`src/rtl/imply_arbiter_pkg.sv`:
```
// Shared definitions for the DPLL implication arbiter: default sizes,
// the implication record and the pointer wrap helper.
package imply_arbiter_pkg;

  localparam int NUM_EVAL   = 4;
  localparam int IMPL_VAR_W = 8;
  localparam int IMPL_CNT_W = 16;

  typedef struct packed {
    logic [IMPL_VAR_W-1:0] var_idx;
    logic                  val;
  } implication_t;

  function automatic int wrap_inc(input int idx, input int n);
    return (idx + 1 >= n) ? 0 : idx + 1;
  endfunction

endpackage

```
`src/rtl/imply_arbiter_rr_arbiter.sv`:
```
// Combinational rotating-priority pick: first valid index at or after ptr_i,
// wrapping to the lowest valid index when nothing lies at or above it.
module imply_arbiter_rr_arbiter
  import imply_arbiter_pkg::*;
#(
  parameter int N     = NUM_EVAL,
  parameter int IDX_W = $clog2(N)
) (
  input  logic [N-1:0]     valid_i,
  input  logic [IDX_W-1:0] ptr_i,
  output logic [N-1:0]     onehot_o,
  output logic [IDX_W-1:0] idx_o,
  output logic             any_o
);

  // Upper pass covers indices at/after the pointer, lower pass is the wrap.
  always_comb begin
    onehot_o = '0;
    idx_o    = '0;
    any_o    = 1'b0;
    for (int i = 0; i < N; i++) begin
      if (!any_o && valid_i[i] && (i >= int'(ptr_i))) begin
        any_o       = 1'b1;
        idx_o       = IDX_W'(i);
        onehot_o[i] = 1'b1;
      end else begin
        any_o = any_o;
      end
    end
    for (int i = 0; i < N; i++) begin
      if (!any_o && valid_i[i]) begin
        any_o       = 1'b1;
        idx_o       = IDX_W'(i);
        onehot_o[i] = 1'b1;
      end else begin
        any_o = any_o;
      end
    end
  end

endmodule

```
`src/rtl/imply_arbiter.sv`:
```
// Round-robin implication arbiter with duplicate merging and sticky
// same-cycle contradiction detection, feeding one assignment-memory write port.
module imply_arbiter
  import imply_arbiter_pkg::*;
#(
  parameter int NUM_REQ   = NUM_EVAL,
  parameter int VAR_IDX_W = IMPL_VAR_W,
  parameter int CNT_W     = IMPL_CNT_W
) (
  input  logic                               clock,
  input  logic                               reset,
  input  logic                               flush,
  input  logic [NUM_REQ-1:0]                 req_valid,
  input  logic [NUM_REQ-1:0][VAR_IDX_W-1:0]  req_var,
  input  logic [NUM_REQ-1:0]                 req_val,
  output logic [NUM_REQ-1:0]                 req_ready,
  output logic                               wr_en,
  output logic [VAR_IDX_W-1:0]               wr_var,
  output logic                               wr_val,
  input  logic                               wr_ready,
  output logic                               conflict,
  output logic [VAR_IDX_W-1:0]               conflict_var,
  output logic [CNT_W-1:0]                   grant_cnt,
  output logic                               busy
);

  localparam int PTR_W = $clog2(NUM_REQ);

  logic                 wr_en_q, wr_en_d;
  logic [VAR_IDX_W-1:0] wr_var_q, wr_var_d;
  logic                 wr_val_q, wr_val_d;
  logic                 conflict_q, conflict_d;
  logic [VAR_IDX_W-1:0] conflict_var_q, conflict_var_d;
  logic [PTR_W-1:0]     rr_ptr_q, rr_ptr_d;
  logic [CNT_W-1:0]     grant_cnt_q, grant_cnt_d;

  logic [NUM_REQ-1:0]   win_onehot_s;
  logic [PTR_W-1:0]     win_idx_s;
  logic                 win_any_s;
  logic [VAR_IDX_W-1:0] win_var_s;
  logic                 win_val_s;
  logic                 pair_conflict_s;
  logic [VAR_IDX_W-1:0] pair_var_s;
  logic                 accept_s;
  logic                 grant_s;

  imply_arbiter_rr_arbiter #(
    .N     (NUM_REQ),
    .IDX_W (PTR_W)
  ) u_rr (
    .valid_i  (req_valid),
    .ptr_i    (rr_ptr_q),
    .onehot_o (win_onehot_s),
    .idx_o    (win_idx_s),
    .any_o    (win_any_s)
  );

  // Winner payload by one-hot mux.
  always_comb begin
    win_var_s = '0;
    win_val_s = 1'b0;
    for (int i = 0; i < NUM_REQ; i++) begin
      if (win_onehot_s[i]) begin
        win_var_s = win_var_s | req_var[i];
        win_val_s = win_val_s | req_val[i];
      end else begin
        win_var_s = win_var_s;
      end
    end
  end

  // Scan pairs in (i, j) order so the first hit is the lowest conflicting pair.
  always_comb begin
    pair_conflict_s = 1'b0;
    pair_var_s      = '0;
    for (int i = 0; i < NUM_REQ; i++) begin
      for (int j = i + 1; j < NUM_REQ; j++) begin
        if (!pair_conflict_s && req_valid[i] && req_valid[j] &&
            (req_var[i] == req_var[j]) && (req_val[i] != req_val[j])) begin
          pair_conflict_s = 1'b1;
          pair_var_s      = req_var[i];
        end else begin
          pair_conflict_s = pair_conflict_s;
        end
      end
    end
  end

  assign accept_s = !wr_en_q || wr_ready;
  assign grant_s  = win_any_s && accept_s && !reset && !flush &&
                    !conflict_q && !pair_conflict_s;

  // Merged duplicates are consumed alongside the winner.
  always_comb begin
    req_ready = '0;
    for (int j = 0; j < NUM_REQ; j++) begin
      if (grant_s && req_valid[j] && (req_var[j] == win_var_s) &&
          (req_val[j] == win_val_s)) begin
        req_ready[j] = 1'b1;
      end else begin
        req_ready[j] = 1'b0;
      end
    end
  end

  // Next-state for output register, conflict flag, pointer and counter.
  always_comb begin
    wr_en_d        = wr_en_q;
    wr_var_d       = wr_var_q;
    wr_val_d       = wr_val_q;
    conflict_d     = conflict_q;
    conflict_var_d = conflict_var_q;
    rr_ptr_d       = rr_ptr_q;
    grant_cnt_d    = grant_cnt_q;
    if (flush) begin
      wr_en_d        = 1'b0;
      conflict_d     = 1'b0;
      conflict_var_d = '0;
    end else begin
      if (grant_s) begin
        wr_en_d     = 1'b1;
        wr_var_d    = win_var_s;
        wr_val_d    = win_val_s;
        rr_ptr_d    = PTR_W'(wrap_inc(int'(win_idx_s), NUM_REQ));
        grant_cnt_d = (grant_cnt_q == {CNT_W{1'b1}}) ? grant_cnt_q
                                                     : grant_cnt_q + CNT_W'(1);
      end else if (wr_ready) begin
        wr_en_d = 1'b0;
      end else begin
        wr_en_d = wr_en_q;
      end
      if (pair_conflict_s && !conflict_q) begin
        conflict_d     = 1'b1;
        conflict_var_d = pair_var_s;
      end else begin
        conflict_d = conflict_q;
      end
    end
  end

  // State registers with synchronous reset.
  always_ff @(posedge clock) begin
    if (reset) begin
      wr_en_q        <= 1'b0;
      wr_var_q       <= '0;
      wr_val_q       <= 1'b0;
      conflict_q     <= 1'b0;
      conflict_var_q <= '0;
      rr_ptr_q       <= '0;
      grant_cnt_q    <= '0;
    end else begin
      wr_en_q        <= wr_en_d;
      wr_var_q       <= wr_var_d;
      wr_val_q       <= wr_val_d;
      conflict_q     <= conflict_d;
      conflict_var_q <= conflict_var_d;
      rr_ptr_q       <= rr_ptr_d;
      grant_cnt_q    <= grant_cnt_d;
    end
  end

  assign wr_en        = wr_en_q;
  assign wr_var       = wr_var_q;
  assign wr_val       = wr_val_q;
  assign conflict     = conflict_q;
  assign conflict_var = conflict_var_q;
  assign grant_cnt    = grant_cnt_q;
  assign busy         = wr_en_q | (|req_valid);

endmodule

```
`config.mk`:
```
export PLATFORM = ihp-sg13g2
export DESIGN_NAME = imply_arbiter
export DESIGN_NICKNAME = d
export VERILOG_FILES = /design/src/rtl/imply_arbiter_pkg.sv /design/src/rtl/imply_arbiter_rr_arbiter.sv /design/src/rtl/imply_arbiter.sv
export SDC_FILE = /design/constraint.sdc
export NUM_CORES = 1
export LEC_CHECK = 0
export ABC_AREA = 1
export BUFFER_PORTS_ARGS = -buffer_cell sg13g2_buf_2
export CORE_UTILIZATION = 58
export DETAILED_ROUTE_END_ITERATION = 10
export GPL_TIMING_DRIVEN = 0
export PLACE_DENSITY = 0.83
export SYNTH_ARGS = -nofsm -noshare
export SYNTH_HDL_FRONTEND = slang
export SYNTH_SLANG_ARGS = --single-unit
```
`constraint.sdc`:
```
create_clock -name clock -period 2 [get_ports clock]
set_input_delay 0.2 -clock clock [delete_from_list [all_inputs] [get_ports clock]]
set_output_delay 0.2 -clock clock [all_outputs]
set_load 0.02 [all_outputs]
```
`ihp-sg13g2_excerpts/config.mk`:
```
# From ihp-sg13g2/config.mk (excerpt)
# A value set with ?= is a default, which the design's own settings replace.
export DONT_USE_CELLS += \
sg13g2_lgcp_1 \
sg13g2_sighold \
sg13g2_slgcp_1 \
sg13g2_dfrbp_2
export CORE_MARGIN ?= 17.5
export PLACE_DENSITY ?= 0.65
export MIN_ROUTING_LAYER    ?= Metal2
export MAX_ROUTING_LAYER    ?= Metal5
```
`ihp-sg13g2_excerpts/tech.lef`:
```
# From ihp-sg13g2/lef/sg13g2_tech.lef (excerpt)
LAYER Metal2
  TYPE ROUTING ;
  DIRECTION VERTICAL ;
  PITCH 0.48 ;
  WIDTH 0.20 ;
END Metal2
LAYER Metal3
  TYPE ROUTING ;
  DIRECTION HORIZONTAL ;
  PITCH 0.42 ;
  WIDTH 0.20 ;
END Metal3
LAYER Metal4
  TYPE ROUTING ;
  DIRECTION VERTICAL ;
  PITCH 0.48 ;
  WIDTH 0.20 ;
END Metal4
LAYER Metal5
  TYPE ROUTING ;
  DIRECTION HORIZONTAL ;
  PITCH 0.42 ;
  WIDTH 0.20 ;
END Metal5
# From ihp-sg13g2/lef/sg13g2_stdcell.lef (excerpt)
SITE CoreSite
  CLASS CORE ;
  SIZE 0.48 BY 3.78 ;
END CoreSite
```
`ihp-sg13g2_excerpts/setRC.tcl`:
```
# From ihp-sg13g2/setRC.tcl (excerpt)
# Resistance in kohm and capacitance in pF, per um of wire. Final timing uses extracted values instead.
set_layer_rc -layer Metal2 -resistance 2.53519E-03 -capacitance 1.69121E-04
set_layer_rc -layer Metal3 -resistance 1.54329E-03 -capacitance 1.82832E-04
set_layer_rc -layer Metal4 -resistance 6.31424E-04 -capacitance 1.66454E-04
set_layer_rc -layer Metal5 -resistance 6.84051E-04 -capacitance 8.57431E-05
set_wire_rc -signal -resistance 2.07259E-03 -capacitance 1.73072E-04
set_wire_rc -clock -resistance 2.48603E-03 -capacitance 1.44812E-04
```
`ihp-sg13g2_excerpts/cells.lib`:
```
/* An excerpt, not the whole library; the values are those that the flow read. It holds, for a
   selection of cell families, the type with the most instances after synthesis of run 1. It also
   covers part of the worst setup path after synthesis of run 1. Some of that path's arcs have their
   delay table, in full. Further tables are examples, with their first few index points only.
   Everything else is left out. */
/* ihp-sg13g2/lib/sg13g2_stdcell_typ_1p20V_25C.lib */
library (sg13g2_stdcell_typ_1p20V_25C) {
  delay_model : table_lookup;
  capacitive_load_unit (1,pf);
  leakage_power_unit : "1pW";
  time_unit : "1ns";
  voltage_unit : "1V";
  input_threshold_pct_fall : 50;
  input_threshold_pct_rise : 50;
  nom_temperature : 25;
  nom_voltage : 1.2;
  output_threshold_pct_fall : 50;
  output_threshold_pct_rise : 50;
  slew_lower_threshold_pct_fall : 20;
  slew_lower_threshold_pct_rise : 20;
  slew_upper_threshold_pct_fall : 80;
  slew_upper_threshold_pct_rise : 80;
  operating_conditions (sg13g2_stdcell_typ_1p20V_25C) {
    process : 1;
    temperature : 25;
    voltage : 1.2;
  }
  lu_table_template (TIMING_DELAY_7x7ds1) {
    variable_1 : input_net_transition;
    variable_2 : total_output_net_capacitance;
  }
  power_lut_template (passive_POWER_7x1ds1) {
    variable_1 : input_transition_time;
  }
  cell (sg13g2_buf_8) {
    area : 23.5872;
    pin (X) {
      direction : "output";
      function : "A";
      timing () {
        related_pin : "A";
        timing_sense : positive_unate;
        timing_type : combinational;
        cell_rise (TIMING_DELAY_7x7ds1) {
          index_1 ("0.0186, 0.0966, 0.174, 0.3294, 0.6408, 1.263, 2.5074");
          index_2 ("0.001, 0.1872, 0.312, 0.5184, 0.864, 1.44, 2.4");
          values ( \
            "0.0558704, 0.128711, 0.172578, 0.244419, 0.365035, 0.565099, 0.898737", \
            "0.0936785, 0.167695, 0.211413, 0.283443, 0.403843, 0.604508, 0.938082", \
            "0.118276, 0.194256, 0.23788, 0.309986, 0.430223, 0.630608, 0.964049", \
            "0.153844, 0.234287, 0.277558, 0.348997, 0.468887, 0.668695, 1.00243", \
            "0.202884, 0.292883, 0.335451, 0.406911, 0.526009, 0.725633, 1.05896", \
            "0.269509, 0.377137, 0.419155, 0.489546, 0.608051, 0.806617, 1.13888", \
            "0.359444, 0.487487, 0.536873, 0.606497, 0.725066, 0.923544, 1.25452" \
          );
        }
      }
    }
    pin (A) {
      direction : "input";
      capacitance : 0.00856578;
      rise_capacitance : 0.00870885;
      fall_capacitance : 0.00842272;
    }
  }
  cell (sg13g2_dfrbpq_1) {
    area : 48.9888;
    cell_leakage_power : 510.516;
    pin (Q) {
      direction : "output";
      function : "IQ";
    }
    pin (CLK) {
      direction : "input";
      capacitance : 0.00276968;
      rise_capacitance : 0.00296935;
      fall_capacitance : 0.00253673;
      internal_power () {
        rise_power (passive_POWER_7x1ds1) {
          index_1 ("0.0186, 0.0966");
          values ( \
            "0.0110468, 0.0106605" \
          );
        }
      }
    }
    pin (D) {
      direction : "input";
      capacitance : 0.00141962;
      rise_capacitance : 0.00140953;
      fall_capacitance : 0.00142972;
    }
    pin (RESET_B) {
      direction : "input";
      capacitance : 0.00508666;
      rise_capacitance : 0.00509659;
      fall_capacitance : 0.00507838;
    }
    ff (IQ,IQN) {
      clear : "RESET_B'";
      clocked_on : "CLK";
      next_state : "D";
    }
  }
  cell (sg13g2_inv_1) {
    area : 5.4432;
    cell_leakage_power : 63.0032;
    pin (Y) {
      direction : "output";
      function : "!(A)";
    }
    pin (A) {
      direction : "input";
      capacitance : 0.00286745;
      rise_capacitance : 0.0029192;
      fall_capacitance : 0.00281571;
    }
  }
  cell (sg13g2_nand2_1) {
    area : 7.2576;
    cell_leakage_power : 81.2456;
    pin (Y) {
      direction : "output";
      function : "!(A*B)";
      timing () {
        related_pin : "B";
        timing_sense : negative_unate;
        timing_type : combinational;
        cell_rise (TIMING_DELAY_7x7ds1) {
          index_1 ("0.0186, 0.0966, 0.174, 0.3294, 0.6408, 1.263, 2.5074");
          index_2 ("0.001, 0.0234, 0.039, 0.0648, 0.108, 0.18, 0.3");
          values ( \
            "0.0264791, 0.090237, 0.133536, 0.204924, 0.324401, 0.523744, 0.855106", \
            "0.0522366, 0.133473, 0.178013, 0.249646, 0.36911, 0.568743, 0.899858", \
            "0.0659379, 0.1681, 0.217453, 0.29175, 0.411651, 0.610547, 0.942475", \
            "0.0840519, 0.222351, 0.284003, 0.369849, 0.497313, 0.699015, 1.03054", \
            "0.106256, 0.301444, 0.384298, 0.495999, 0.649235, 0.869541, 1.20945", \
            "0.131124, 0.403961, 0.522651, 0.673976, 0.877915, 1.15026, 1.53505", \
            "0.154918, 0.530652, 0.699457, 0.919187, 1.20134, 1.57142, 2.06205" \
          );
        }
      }
    }
    pin (A) {
      direction : "input";
      capacitance : 0.00288593;
      rise_capacitance : 0.00292764;
      fall_capacitance : 0.00284422;
    }
    pin (B) {
      direction : "input";
      capacitance : 0.00297812;
      rise_capacitance : 0.00309603;
      fall_capacitance : 0.0028602;
    }
  }
  cell (sg13g2_nor2_1) {
    area : 7.2576;
    cell_leakage_power : 82.9235;
    pin (Y) {
      direction : "output";
      function : "!(A+B)";
    }
    pin (A) {
      direction : "input";
      capacitance : 0.00304068;
      rise_capacitance : 0.00301218;
      fall_capacitance : 0.00306918;
    }
    pin (B) {
      direction : "input";
      capacitance : 0.00291906;
      rise_capacitance : 0.00299277;
      fall_capacitance : 0.00284534;
    }
  }
}
```
* Word level (Yosys, flattened, before mapping)
Index checks and enable logic that the tools add are counted.
** Storage, ports and cells
- Register bits after elaboration :: 37
- Bits of input ports :: 44
** Cells by class
- Add/subtract/negate cells :: 2
- $lt $le $gt $ge :: 4
- Equal/unequal tests :: 21
- Muxes and demuxes :: 49
- Bitwise operators :: 9
- Reduce and logical (&&, ||, !) cells :: 74
** Operators by type and width (number)
- $eq A8 B8 Y1 :: 10
- $mux W8 :: 10
- $logic_and A1 B1 Y1 :: 51
- $mux W1 :: 32
- $or A8 B8 Y8 :: 3
- $logic_not A1 Y1 :: 17
- $add A16 B1 Y16 const B :: 1
- $eq A16 B16 Y1 const B :: 1
- $mux W2 :: 7
- $ne A1 B1 Y1 :: 6
- $eq A1 B1 Y1 :: 4
- $ge A1 B2 Y1 const A :: 2
- $or A1 B1 Y1 :: 4
- $reduce_or A4 Y1 :: 1
- $add A2 B1 Y3 const B :: 1
- $ge A3 B3 Y1 const B :: 1
- $reduce_and A3 Y1 :: 1
- $ge A2 B2 Y1 const A :: 1
- $not A1 Y1 :: 2
- $reduce_and A2 Y1 :: 1
- $reduce_bool A2 Y1 :: 1
- $reduce_or A2 Y1 :: 1
- $logic_or A1 B1 Y1 :: 1

* Depth between registers and ports, before layout
Gate-level depths: netlist of run 1.
- Depth after elaboration :: 40
- Gate-level depth with buffers :: 17

* Cells and area by module
Synthesis of run 1 repeated with hierarchy kept, for this count alone.
** Unflattened totals
- Cell total of the unflattened synthesis :: 567
- Area total of the unflattened synthesis :: 6498.8 um^2
** By module, submodules not included
- imply_arbiter :: instances 1, cells each 538, area an instance 6266.6 um^2, seq. area each 1812.6 um^2
- imply_arbiter_rr_arbiter :: instances 1, cells each 29, area an instance 232.2 um^2, seq. area each 0.0 um^2

* Least setup slack after synthesis of run 1
Ideal clock, no wire load.
- Kind :: input -> output
- Start point :: input port req_valid[0]
- End point :: output port req_ready[1]
- Arrival :: 1.574 ns
- Data required time :: 1.800 ns
- Slack :: 0.226 ns
- Cell stages on the path :: 16
- Path buffers :: 2
- Cell sequence :: buf_8 inv_1 nor2_1 o21ai_1 nand4_1 nor2_1 nand2_1 nand2_2 buf_8 nand2_1 nand2_1 xnor2_1 nand2_1 nor2_1 nand2_1 nor2_1
** Between the ends
- Cells in the longest elaborated chain, start to end :: 40
** Ends and longest elaborated chain
- from (decl) :: RTL line imply_arbiter.sv:13 : input logic [NUM_REQ-1:0] req_valid,
- $logic_and A1 B1 Y1 (2 in a row) :: RTL line imply_arbiter.sv:78 : if (!pair_conflict_s && req_valid[i] && req_valid[j] &&
- $logic_and A1 B1 Y1 :: RTL line imply_arbiter.sv:79 : (req_var[i] == req_var[j]) && (req_val[i] != req_val[j])) begin
- $mux W1 :: RTL line imply_arbiter.sv:78
- $logic_not A1 Y1 :: RTL line imply_arbiter.sv:78
- $logic_and A1 B1 Y1 (3 in a row) :: RTL line imply_arbiter.sv:78
- $logic_and A1 B1 Y1 :: RTL line imply_arbiter.sv:79
- $mux W1 :: RTL line imply_arbiter.sv:78
- $logic_not A1 Y1 :: RTL line imply_arbiter.sv:78
- [... 18 more ...]
- $logic_and A1 B1 Y1 (3 in a row) :: RTL line imply_arbiter.sv:78
- $logic_and A1 B1 Y1 :: RTL line imply_arbiter.sv:79
- $mux W1 :: RTL line imply_arbiter.sv:78
- $logic_not A1 Y1 :: RTL line imply_arbiter.sv:91 : !conflict_q && !pair_conflict_s;
- $logic_and A1 B1 Y1 :: RTL line imply_arbiter.sv:91
- $logic_and A1 B1 Y1 (2 in a row) :: RTL line imply_arbiter.sv:97 : if (grant_s && req_valid[j] && (req_var[j] == win_var_s) &&
- $logic_and A1 B1 Y1 (*) :: RTL line imply_arbiter.sv:97
- $mux W1 (*) :: RTL line imply_arbiter.sv:97
- to (decl) :: RTL line imply_arbiter.sv:16 : output logic [NUM_REQ-1:0] req_ready,
Every way passes the cells marked *; elsewhere a longest branch is shown, timed or not.

* Final worst setup path of run 1
- Start point :: register rr_ptr_q[0]
- End point :: output port req_ready[3]
** Between the ends
- Cells in the longest elaborated chain, start to end :: 35
** Ends and longest elaborated chain
- from (decl) :: RTL line imply_arbiter.sv:34 : logic [PTR_W-1:0] rr_ptr_q, rr_ptr_d;
- from (signal assigned) :: RTL line imply_arbiter.sv:157 : rr_ptr_q <= rr_ptr_d;
- $ge A1 B2 Y1 :: RTL line imply_arbiter_rr_arbiter.sv:22 : if (!any_o && valid_i[i] && (i >= int'(ptr_i))) begin
- $logic_and A1 B1 Y1 :: RTL line imply_arbiter_rr_arbiter.sv:22
- $mux W1 :: RTL line imply_arbiter_rr_arbiter.sv:22
- $logic_not A1 Y1 :: RTL line imply_arbiter_rr_arbiter.sv:22
- $logic_and A1 B1 Y1 (2 in a row) :: RTL line imply_arbiter_rr_arbiter.sv:22
- $mux W1 :: RTL line imply_arbiter_rr_arbiter.sv:22
- $logic_not A1 Y1 :: RTL line imply_arbiter_rr_arbiter.sv:22
- $logic_and A1 B1 Y1 (2 in a row) :: RTL line imply_arbiter_rr_arbiter.sv:22
- [... 13 more ...]
- $logic_not A1 Y1 :: RTL line imply_arbiter_rr_arbiter.sv:31 : if (!any_o && valid_i[i]) begin
- $logic_and A1 B1 Y1 :: RTL line imply_arbiter_rr_arbiter.sv:31
- $mux W1 :: RTL line imply_arbiter_rr_arbiter.sv:31
- $logic_and A1 B1 Y1 (4 in a row) :: RTL line imply_arbiter.sv:90 : assign grant_s = win_any_s && accept_s && !reset && !flush &&
- $logic_and A1 B1 Y1 :: RTL line imply_arbiter.sv:91
- $logic_and A1 B1 Y1 (2 in a row) :: RTL line imply_arbiter.sv:97
- $logic_and A1 B1 Y1 (*) :: RTL line imply_arbiter.sv:97
- $mux W1 (*) :: RTL line imply_arbiter.sv:97
Marked as above.

* The excerpt's cells in the synthesized netlist of run 1
** Cells by type
- nand2_1 :: number 131, area of all instances 950.7 um^2
- nor2_1 :: number 97, area of all instances 704.0 um^2
- inv_1 :: number 58, area of all instances 315.7 um^2
- dfrbpq_1 :: number 37, area of all instances 1812.6 um^2
- buf_8 :: number 4, area of all instances 94.3 um^2
- other types (26) :: number 294, area of all instances 2984.4 um^2
- all cells :: number 621, area of all instances 6861.8 um^2

* Slew, load and delay along the worst setup path after synthesis of run 1
Ideal clock, no wire load.
** Launch
- Kind :: input -> output
- Input arrival :: 0.2000 ns
** Arc by arc
- buf_8 :: arc A->X, edge in and out fall->fall, input transition 0.0000 ns, fanout 9, load 0.0257 pF, arc delay 0.0628 ns, output arrival 0.2628 ns
- inv_1 :: arc A->Y, edge in and out fall->rise, input transition 0.0246 ns, fanout 4, load 0.0127 pF, arc delay 0.0565 ns, output arrival 0.3193 ns
- nor2_1 :: arc B->Y, edge in and out rise->fall, input transition 0.0596 ns, fanout 2, load 0.0060 pF, arc delay 0.0476 ns, output arrival 0.3669 ns
- o21ai_1 :: arc A2->Y, edge in and out fall->rise, input transition 0.0372 ns, fanout 4, load 0.0119 pF, arc delay 0.1428 ns, output arrival 0.5097 ns
- nand4_1 :: arc A->Y, edge in and out rise->fall, input transition 0.1545 ns, fanout 4, load 0.0144 pF, arc delay 0.2149 ns, output arrival 0.7246 ns
- nor2_1 :: arc B->Y, edge in and out fall->rise, input transition 0.2030 ns, fanout 1, load 0.0029 pF, arc delay 0.0888 ns, output arrival 0.8134 ns
- nand2_1 :: arc A->Y, edge in and out rise->fall, input transition 0.0746 ns, fanout 1, load 0.0055 pF, arc delay 0.0681 ns, output arrival 0.8814 ns
- nand2_2 :: arc A->Y, edge in and out fall->rise, input transition 0.0530 ns, fanout 4, load 0.0175 pF, arc delay 0.0563 ns, output arrival 0.9377 ns
- buf_8 :: arc A->X, edge in and out rise->rise, input transition 0.0556 ns, fanout 10, load 0.0299 pF, arc delay 0.0852 ns, output arrival 1.0229 ns
- nand2_1 :: arc A->Y, edge in and out rise->fall, input transition 0.0299 ns, fanout 2, load 0.0059 pF, arc delay 0.0544 ns, output arrival 1.0774 ns
- nand2_1 :: arc B->Y, edge in and out fall->rise, input transition 0.0526 ns, fanout 4, load 0.0167 pF, arc delay 0.0876 ns, output arrival 1.1650 ns
- xnor2_1 :: arc B->Y, edge in and out rise->rise, input transition 0.0848 ns, fanout 1, load 0.0029 pF, arc delay 0.1013 ns, output arrival 1.2663 ns
- nand2_1 :: arc A->Y, edge in and out rise->fall, input transition 0.0695 ns, fanout 1, load 0.0028 pF, arc delay 0.0538 ns, output arrival 1.3201 ns
- nor2_1 :: arc B->Y, edge in and out fall->rise, input transition 0.0385 ns, fanout 1, load 0.0029 pF, arc delay 0.0530 ns, output arrival 1.3730 ns
- nand2_1 :: arc A->Y, edge in and out rise->fall, input transition 0.0468 ns, fanout 1, load 0.0028 pF, arc delay 0.0467 ns, output arrival 1.4197 ns
- nor2_1 :: arc B->Y, edge in and out fall->rise, input transition 0.0342 ns, fanout 1, load 0.0200 pF, arc delay 0.1545 ns, output arrival 1.5742 ns
** At the end point
- Arrival :: 1.5742 ns
- Data required time :: 1.8000 ns
- Slack :: 0.2258 ns

==> results.py, run 1 <==
metrics = {
    "drt": {
        "dr.pass1.iters": 5,
        "drtIter0Drc": 402,
        "viasPerCell": 5.83,
        "drt-total-wl_mm": 18.8,
        "routedWlPerCell_um": 24.1,
        "vias": 4547,
        "drc": 0,
        "postRouteAntennaNets": 0,
    },
    "clocking": {
        "clock-sinks": 37,
        "clk_pin_slew_ns": 0.05,
        "htreeDepth": 3,
        "cts_tree": "built",
        "numCtsBuffers": 9,
        "clock_latency_ns": 0.23,
        "cts-root-buf": "buf_4",
        "clk_path_buf_depth": 2,
        "hold_buffers": 0,
    },
    "cells_and_area": {
        "postLayoutCoreUtil": 0.747,
        "nets": 823,
        "n_antenna_cell": 0,
        "n_fill_cell": 583,
        "syn_to_final_growth_pct": 25.1,
        "layout_commonest_cell": "nand2_1",
        "final_cell_mix": "nand2_1, nor2_1, buf_2",
        "drive_gt1_frac": 0.238,
    },
    "run": {
        "drv_cap": 0,
    },
    "setup_path": {
        "path_cells": "nor2_2, o21ai_1, buf_2, nand4_1, nand2_2, buf_8, a21oi_1, nand2_1, a21oi_2, xnor2_1, nand3_1, nor2_1, buf_2",
        "worstSetupPathType": "flop to output port",
        "end_kind": "output port",
        "critPathTopFamily": "simple AND/OR/NAND/NOR gates",
        "cp_data_arrival_time_ns": 1.85,
        "crit_buf_inv": 3,
        "crit_top_cell": "buf_2",
        "crit_fanout": 7,
        "max_stage_delay_ns": 0.21,
        "critPathLaunchType": "flop",
        "crit_required_ns": 1.80,
        "slowest_stage": "dfrbpq_2",
    },
    "grt": {
        "grt_usage": 0.124,
        "antenna_found_initial": 0,
        "grt_pass1_wl_mm": 28.6,
        "first_global_vias": 4392,
        "grt-ovfl-total": 0,
        "grt_max_degree": 9,
    },
    "logic_synthesis": {
        "netlist_instances": 621,
        "ys_warn_count": 1,
        "ys_types": 31,
        "syn_area_per_cell_um2": 11.1,
        "synth_flop_cell": "dfrbpq_1",
        "syn_area_um2": 6860,
        "ys_seq_area_frac": 0.264,
        "yosys_register_bits": 37,
    },
    "floorplanning": {
        "die_h_um": 144,
        "die_w_um": 144,
        "start_util": 0.598,
        "die_area_um2": 20700,
        "row_count": 28,
        "core_um2": 11500,
        "taps": 0,
        "ios": 84,
    },
    "pwr": {
        "vdd_drop_max_mv": 6.65,
        "total_power_mw": 1.97,
        "p_per_area_nw_per_um2": 229,
        "leakagePower_nw": 228,
        "pwr-share-comb": 0.282,
        "p_int_mw": 1.43,
        "pwr-share-seq": 0.536,
        "p_clk_frac": 0.182,
        "switchingPower_mw": 0.540,
        "netSwitchingFraction": 0.275,
    },
    "sta": {
        "fanout_violations": 0,
        "skew_ns": 0.00839,
        "fin_crit_ns": 2.05,
        "drv_slew": 0,
        "rsz0062_at_grt": "true",
        "finalCritPeriodShare": 1.02,
        "setup_violations": 4,
        "worst_slew_pin_slew_ns": 0.226,
        "fmax_mhz": 488,
        "setup_ws_ns": -0.0484,
        "slew_headroom": 0.910,
        "hold_viol": 0,
    },
    "placed_design": {
        "port-buffer-count": 57,
        "dp.final_hpwl_mm": 14.5,
        "dpl_worst_slack_ns": -0.499,
        "place_congestion": 0.598,
    },
    "worst_hold_path": {
        "min_path_type": "input port to flop",
    },
    "run_status": {
        "status": "complete, but fails checks",
        "violations": "setup timing",
    },
}
==> kinds of logic (layout without fill, tap and decap cells) <==
kind of cell / Yosys count / count (layout) / synth area share
buffers and inverters: 104 / 227 / 0.108
AO/OA/AOI/OAI: 79 / 79 / 0.108
other: 1 / 37 / 0.00106
flip-flops: 37 / 37 / 0.264
AND/OR/NAND/NOR: 352 / 352 / 0.416
XOR/XNOR: 48 / 48 / 0.102
==> per-stage QoR <==
step / std cells / setup TNS (ns) / hold slack, ns / area [um^2]
2_1_floorplan: 657 / 0 / 0.312 / 7120
3_3_place_gp: 714 / -0.322 / 0.276 / 7640
3_5_place_dp: 729 / -9.86 / 0.282 / 7750
4_1_cts: 763 / -0.0108 / 0.114 / 8210
5_1_grt: 780 / -0.720 / 0.104 / 8580
6_report: 780 / -0.123 / 0.124 / 8580
==> registers in the layout (all words and copies together) (netlist names) <==
signal        flops
wr_var            8
conflict_var      8
grant_cnt        16
rr_ptr_q          2
wr_val            1
wr_en             1
conflict          1
==> metal layers <==
metal / track usage / routed length, um / up-vias
Metal1: - / - / 2280
Metal2: 0.292 / 8670 / 1996
Metal4: 0.00769 / 1560 / 6
Metal5: 0 / 71 / -
Metal3: 0.205 / 8480 / 265
==> final cells by class <==
type / count / area, um^2 / area share
Buffer: 41 / 392 / 0.0457
Tie cell: 37 / 269 / 0.0313
Inverter: 60 / 361 / 0.0421
Clock buffer: 9 / 131 / 0.0152
Multi-Input combinational cell: 479 / 4480 / 0.522
Clock inverter: 3 / 16.3 / 0.00190
Sequential cell: 37 / 1820 / 0.212
Timing Repair Buffer: 114 / 1120 / 0.130
==> synth_stat cells (7+ instances only) <==
| cell type | number | area share |
|---|---|---|
| nand2_1 | 131 | 0.14 |
| nor2_1 | 97 | 0.10 |
| inv_1 | 58 | 0.046 |
| nand3_1 | 53 | 0.070 |
| dfrbpq_1 | 37 | 0.26 |
| xnor2_1 | 37 | 0.078 |
| o21ai_1 | 35 | 0.046 |
| a21oi_1 | 34 | 0.045 |
| buf_1 | 33 | 0.035 |
| nor3_1 | 17 | 0.022 |
| nand2b_1 | 12 | 0.016 |
| xor2_1 | 11 | 0.023 |
| nor2_2 | 10 | 0.016 |
| nand4_1 | 9 | 0.014 |
| a22oi_1 | 7 | 0.011 |
==> what timing repair did <==
action                                  in CTS  in global routing
endpoints found under the setup margin      23                 20
setup buffers                               25                 17
gates resized for setup                     35                 59
pin swaps                                   16                 32
hold endpoints to repair                     0                  0
cloned                                       0                  0
==> worst register-to-register path: stages, from the launching register on <==
cell      delay (ns)
dfrbpq_2        0.22
nand2_2         0.09
nor3_2          0.13
nand4_1         0.12
buf_4           0.11
nor3_2          0.10
nand4_1         0.16
buf_1           0.12
nor3_2          0.11
nand3_1         0.12
buf_4           0.12
nand2_2         0.10
inv_8           0.05
buf_2           0.14
nor2_2          0.08
nor2_1          0.04
==> worst paths after layout <==
kind,from,end,slack (ns),cells past startpoint
worst max-delay path,rr_ptr_q[0]$_SDFFE_PP0P_,req_ready[3],-0.05,13
worst min-delay path,reset,rr_ptr_q[0]$_SDFFE_PP0P_,0.12,2
worst max register to register,grant_cnt[1]$_SDFFE_PP0P_,grant_cnt[4]$_SDFFE_PP0P_,0.09,15
worst min register to register,wr_var[4]$_SDFFE_PP0P_,wr_var[4]$_SDFFE_PP0P_,0.29,2
==> power groups by stage <==
stage	sequential [mW]	clock [mW]	combinational, mW
3_5_place_dp	1.07	0	0.454
6_report	1.05	0.359	0.554
2_1_floorplan	1.08	0	0.305
4_1_cts	1.05	0.369	0.483
3_3_place_gp	1.06	0	0.436
5_1_grt	1.06	0.406	0.602
Note: power is estimated with default switching activity, not from simulation.
==> inputs of run 2 (changes only) <==
Settings changed: CTS_CLUSTER_DIAMETER set to 80, GPL_TIMING_DRIVEN 0 to not set.
==> run 2 against run 1 <==
Compared with the run above:
- the run still ends with setup timing unresolved
- worst hold slack improved by 0.057 ns
- cell count increased by 1.0%
- clock power decreased by 2%
- clock-buffer cell count unchanged
- critical path depth increased by 2
- via count increased by 2.8%
- flip-flop and latch count unchanged
- register-to-register slack got worse by 0.20 ns
==> results.py, run 2 (synthesis results as in run 1) <==
metrics = {
    "run_status": {
        "status": "complete, but fails checks",
        "violations": "setup timing",
    },
    "clocking": {
        "cts_tree": "built",
        "clk_path_buf_depth": 2,
        "htreeDepth": 3,
        "cts-root-buf": "buf_4",
        "clk_pin_slew_ns": 0.05,
        "clock_latency_ns": 0.23,
        "hold_buffers": 0,
        "clock-sinks": 37,
        "numCtsBuffers": 9,
    },
    "setup_path": {
        "end_kind": "output port",
        "r2r_start": "rr_ptr_q[0]$_SDFFE_PP0P_",
        "crit_fanout": 7,
        "crit_required_ns": 1.80,
        "critPathLaunchType": "flop",
        "worstSetupPathType": "flop to output port",
        "r2r_slack_ns": -0.11,
        "worstReg2RegEnd": "wr_var[5]$_SDFFE_PP0P_",
        "cp_data_arrival_time_ns": 1.99,
        "rr_worst_depth": 21,
    },
    "grt": {
        "grt_usage": 0.116,
        "first_global_vias": 4300,
        "antenna_found_initial": 0,
        "grt-ovfl-total": 0,
        "grt_pass1_wl_mm": 27.3,
        "grt_max_degree": 9,
    },
    "sta": {
        "fanout_violations": 0,
        "slew_headroom": 0.905,
        "worst_slew_pin_slew_ns": 0.239,
        "fmax_mhz": 456,
        "holdWs_ns": 0.181,
        "fin_crit_ns": 2.19,
        "hold_viol": 0,
        "setup_ws_ns": -0.195,
        "skew_ns": 0.00724,
        "finalCritPeriodShare": 1.10,
        "drv_slew": 0,
        "setup_violations": 5,
        "rsz0062_at_grt": "true",
    },
    "cells_and_area": {
        "layout_commonest_cell": "nand2_1",
        "postLayoutCoreUtil": 0.737,
        "nets": 831,
        "final_cell_mix": "nand2_1, buf_2, nor2_1",
        "syn_to_final_growth_pct": 23.3,
        "finalNonFillerCells": 788,
        "n_antenna_cell": 0,
        "largest_register_ffs": 16,
        "drive_gt1_frac": 0.212,
    },
    "placed_design": {
        "dp.final_hpwl_mm": 14.3,
        "port-buffer-count": 83,
        "place_congestion": 0.553,
        "dp_cells": 729,
    },
    "floorplanning": {
        "die_area_um2": 20700,
        "ios": 84,
        "die_w_um": 144,
        "taps": 0,
        "start_util": 0.598,
        "core_um2": 11500,
        "row_count": 28,
        "die_h_um": 144,
    },
    "drt": {
        "drtIter0Drc": 397,
        "vias": 4673,
        "wl_metal2_mm": 8.45,
        "wl_metal3_mm": 8.10,
        "routedWlPerCell_um": 23.0,
        "dr.pass1.iters": 5,
        "viasPerCell": 5.93,
        "postRouteAntennaNets": 0,
        "wl_metal4_mm": 1.41,
        "drt-total-wl_mm": 18.1,
        "drc": 0,
    },
    "worst_hold_path": {
        "whs_path_depth": 4,
        "min_to": "conflict$_SDFFE_PP0P_",
        "min_path_type": "input port to flop",
        "hold_start": "flush",
    },
    "pwr": {
        "leakagePower_nw": 228,
        "p_per_area_nw_per_um2": 230,
        "vdd_drop_max_mv": 4.29,
        "total_power_mw": 1.95,
    },
    "run": {
        "drv_cap": 0,
    },
}
## run 2: cell count changes in the layout (fill, tap and decap cells not counted), moves of 3 or more
cell / before / now
buf_4: 13 / 10
buf_2: 78 / 90
nand2_2: 27 / 18
buf_1: 60 / 66
buf_8: 13 / 6
inv_2: 12 / 1
inv_1: 50 / 61
nand2_1: 110 / 119
## run 2: timing repair
item                                   CTS  global route
setup endpoints to repair                4            17
pin swaps                                9            25
endpoints found under the hold margin    0             0
resized for setup                       16            35
setup buffers                           11            36
## run 2: area by class of cell
type                       count  area (um^2)
multi-input combinational    479         4440
sequential                    37         1820
inverter                      60          341
timing repair buffer         163         1450
tie                           37          269
clock inverter                 3         16.3
clock buffer                   9          131
fill                         595         3020
## run 2: critical path: stages (launching register included)
cell and delay, ns:
dfrbpq_2 0.20, nor2_2 0.04, o21ai_1 0.20, nand4_1 0.17, buf_1 0.11, nor2_1 0.08, nand2_1 0.11, nand2_2 0.11
buf_2 0.11, nand2_1 0.11, nand3_1 0.13, xnor2_1 0.10, nor2_2 0.08, nand2_2 0.06, nor2_2 0.06, buf_8 0.09
## run 2: metal layers
layer / track usage / vias up / part of all wire
Metal5: 0.00106 / - / 0.0088
Metal4: 0.00158 / 20 / 0.078
Metal3: 0.192 / 298 / 0.45
Metal2: 0.278 / 2060 / 0.47
Metal1: - / 2295 / -
## run 2: through the flow
stage / setup slack, ns / instance area, um^2 / TNS [ns]
after CTS: -0.00980 / 8030 / -0.00980
after detailed placement: 0.0317 / 7750 / 0
final: -0.195 / 8460 / -0.786
after floorplan: 0.226 / 7120 / 0
after global placement: 0.0866 / 7750 / 0
after global routing: -0.269 / 8460 / -1.62
## run 2: where the power goes
part / internal (mW) / switching (mW)
sequential: 1.04 / 0.0164
combinational: 0.213 / 0.332
clock: 0.169 / 0.181
## run 2: worst max path at each step
stage	start	endpoint	slack, ns	cells past startpoint
after global routing	rr_ptr_q[0]$_SDFFE_PP0P_	req_ready[3]	-0.27	14
after CTS	rr_ptr_q[0]$_SDFFE_PP0P_	req_ready[3]	-0.01	16
after floorplan	req_valid[0]	req_ready[1]	0.23	16
final	rr_ptr_q[0]$_SDFFE_PP0P_	req_ready[3]	-0.19	15
after global placement	req_valid[0]	req_ready[3]	0.09	15
after detailed placement	req_valid[0]	req_ready[1]	0.03	16
==> inputs of run 3 (changes only) <==
Settings changed: SYNTH_HIERARCHICAL set to 1.
==> run 3 against run 2 <==
Compared with the run above:
- the run still ends with setup timing unresolved
- clock power fell by 2%
- synthesized cell count fell by 8.7%
- maximum frequency fell by 12%
- synthesized area fell by 5.3%
- core utilization rose by 4.4 points
- critical endpoint is now req_ready[0]
- largest power group unchanged
- via count rose by 3.3%
- clock skew fell by 0.0033 ns
==> results.py, run 3 <==
metrics = {
    "drt": {
        "wl_metal4_mm": 2.73,
        "viasPerCell": 6.24,
        "dr.pass1.iters": 5,
        "vias": 4826,
        "postRouteAntennaNets": 0,
        "dr.max_layer_used": "Metal5",
        "wl_metal2_mm": 8.90,
        "drtIter0Drc": 563,
        "drt-total-wl_mm": 20.0,
        "routedWlPerCell_um": 25.8,
        "wl_metal3_mm": 8.20,
        "drc": 0,
    },
    "grt": {
        "grt_pass1_wl_mm": 29.8,
        "antenna_found_initial": 0,
        "grt_max_degree": 9,
        "first_global_vias": 4446,
        "grt-ovfl-total": 0,
        "grt_usage": 0.133,
    },
    "pwr": {
        "switchingPower_mw": 0.532,
        "pwr-share-comb": 0.283,
        "leakagePower_nw": 193,
        "p_per_area_nw_per_um2": 231,
        "vdd_drop_max_mv": 3.13,
        "netSwitchingFraction": 0.275,
        "p_clk_frac": 0.177,
        "pwr-share-seq": 0.540,
        "total_power_mw": 1.94,
        "p_int_mw": 1.41,
    },
    "logic_synthesis": {
        "synth_flop_cell": "dfrbpq_1",
        "synth_top_area_cell": "dfrbpq_1",
        "ys_warn_count": 4,
        "yosys_register_bits": 37,
        "syn_area_per_cell_um2": 11.5,
        "yosys.cell_count.top_type": "nand2_1",
        "ys_types": 30,
        "ys_top_cells_by_area": "dfrbpq_1, nand2_1, xnor2_1",
        "synthTopCellsByCount": "nand2_1, inv_1, nor2_1",
        "synth_top_area_share": 0.279,
        "netlist_instances": 567,
        "syn_area_um2": 6500,
        "ys_seq_area_frac": 0.279,
    },
    "worst_hold_path": {
        "min_path_type": "input port to flop",
    },
    "floorplanning": {
        "core_um2": 10700,
        "start_util": 0.606,
        "ios": 84,
        "taps": 0,
        "die_w_um": 141,
        "die_h_um": 141,
        "die_area_um2": 19800,
        "row_count": 27,
    },
    "cells_and_area": {
        "nets": 817,
        "postLayoutCoreUtil": 0.782,
        "final_cell_mix": "buf_2, buf_1, nand2_1",
        "fin_area_um2": 8390,
        "syn_to_final_growth_pct": 29.0,
        "largest_register_ffs": 16,
        "n_antenna_cell": 0,
        "n_fill_cell": 490,
        "drive_gt1_frac": 0.221,
        "layout_commonest_cell": "buf_2",
    },
    "clocking": {
        "htreeDepth": 3,
        "numCtsBuffers": 9,
        "clock_latency_ns": 0.23,
        "cts_tree": "built",
        "clk_path_buf_depth": 2,
        "hold_buffers": 0,
        "cts-root-buf": "buf_4",
        "clock-sinks": 37,
        "clk_pin_slew_ns": 0.04,
    },
    "sta": {
        "worst_slew_pin_slew_ns": 0.257,
        "setup_ws_ns": -0.490,
        "skew_ns": 0.00392,
        "setup_violations": 4,
        "fanout_violations": 0,
        "fmax_mhz": 402,
        "hold_viol": 0,
        "finalCritPeriodShare": 1.25,
        "drv_slew": 0,
        "holdWs_ns": 0.109,
        "rsz0062_at_grt": "true",
        "slew_headroom": 0.897,
        "fin_crit_ns": 2.49,
    },
    "setup_path": {
        "slowest_stage": "dfrbpq_2",
        "critPathTopFamily": "simple AND/OR/NAND/NOR gates",
        "path_cells": "inv_4, nand2_2, nand2_2, a21oi_2, nand4_1, nand2_1, nand2_2, inv_4, inv_4, buf_1, o21ai_1, a21oi_2, nand2_2, xnor2_1, o21ai_1, nor3_2, nand4_1, nor4_2, buf_2",
        "cp_data_arrival_time_ns": 2.29,
        "crit_buf_inv": 5,
        "worstSetupPathType": "flop to output port",
        "critPathLaunchType": "flop",
        "end_kind": "output port",
        "crit_required_ns": 1.80,
        "r2r_slack_ns": 0.13,
        "crit_fanout": 4,
        "crit_top_cell": "nand2_2",
        "max_stage_delay_ns": 0.21,
    },
    "run_status": {
        "status": "complete, but fails checks",
        "violations": "setup timing",
    },
    "placed_design": {
        "dpl-instance-area_um2": 7780,
        "port-buffer-count": 83,
        "place_congestion": 0.622,
        "dp.final_hpwl_mm": 14.9,
    },
    "run": {
        "drv_cap": 0,
    },
}
[run 3: cell types whose count changed after synthesis, sizes merged, moves of 12 or more]
| cell | before | now |
|---|---|---|
| a21oi | 35 | 57 |
| buf | 44 | 32 |
| nand2 | 137 | 104 |
| nand3 | 53 | 34 |
| nor2 | 107 | 69 |
| o21ai | 35 | 51 |
[run 3: power groups by stage]
stage	logic [mW]	clock network (mW)	registers [mW]
after floorplan	0.270	0	1.07
after global placement	0.440	0	1.06
after detailed placement	0.452	0	1.06
after CTS	0.487	0.352	1.04
after global routing	0.588	0.381	1.05
final	0.548	0.343	1.05
[run 3: through the flow]
step                      cells  TNS [ns]  worst slack (ns)
final                       774     -1.72            -0.490
after global routing        774     -2.80            -0.634
after CTS                   761    -0.769            -0.229
after detailed placement    725    -0.301            -0.102
after global placement      725   -0.0529           -0.0529
after floorplan             603         0             0.102
[run 3: kinds of logic (layout without fill, tap and decap cells)]
family	count (synthesis)	after routing	share of synthesized area
other	1	37	0.00112
flip-flops	37	37	0.279
AO/OA/AOI/OAI	121	121	0.183
XOR/XNOR	48	48	0.107
buffers and inverters	103	274	0.101
AND/OR/NAND/NOR	257	257	0.328
[run 3: metal layers]
metal,track usage,up-vias
Metal1,-,2251
Metal2,0.325,2122
Metal3,0.204,420
Metal4,0.0202,33
Metal5,0,-
[run 3: cell type report]
type / instances / area, um^2 / share of cell area
flip-flops and latches: 37 / 1820 / 0.217
repair buffers: 191 / 1580 / 0.188
tie cells: 37 / 269 / 0.0320
inverters: 71 / 419 / 0.0500
clock buffers: 9 / 131 / 0.0156
clock inverters: 3 / 16.3 / 0.00195
multi-input cells: 426 / 4160 / 0.496
[run 3: final timing paths]
check,startpoint,endpoint,cells past startpoint
worst max-delay path,rr_ptr_q[0]$_SDFFE_PP0P_,req_ready[0],19
worst min-delay path,reset,grant_cnt[11]$_SDFFE_PP0P_,2
worst max register to register,grant_cnt[0]$_SDFFE_PP0P_,grant_cnt[5]$_SDFFE_PP0P_,12
worst min register to register,wr_var[1]$_SDFFE_PP0P_,wr_var[1]$_SDFFE_PP0P_,2
[run 3: what timing repair did]
| action | in CTS | in global routing |
|---|---|---|
| endpoints found under the hold margin | 0 | 0 |
| setup buffers | 24 | 14 |
| pin swaps | 9 | 22 |
| endpoints found under the setup margin | 4 | 18 |
| resized for setup | 22 | 26 |
[run 3: worst register-to-register path, stage by stage, from the launching register on]
cell      delay [ns]
dfrbpq_1        0.26
nand2_2         0.10
nor3_2          0.15
nand4_1         0.19
nor3_2          0.13
nand4_1         0.19
nor3_2          0.17
nand3_1         0.15
buf_1           0.11
nand2_2         0.04
buf_4           0.13
nand2_2         0.06
a21oi_2         0.06
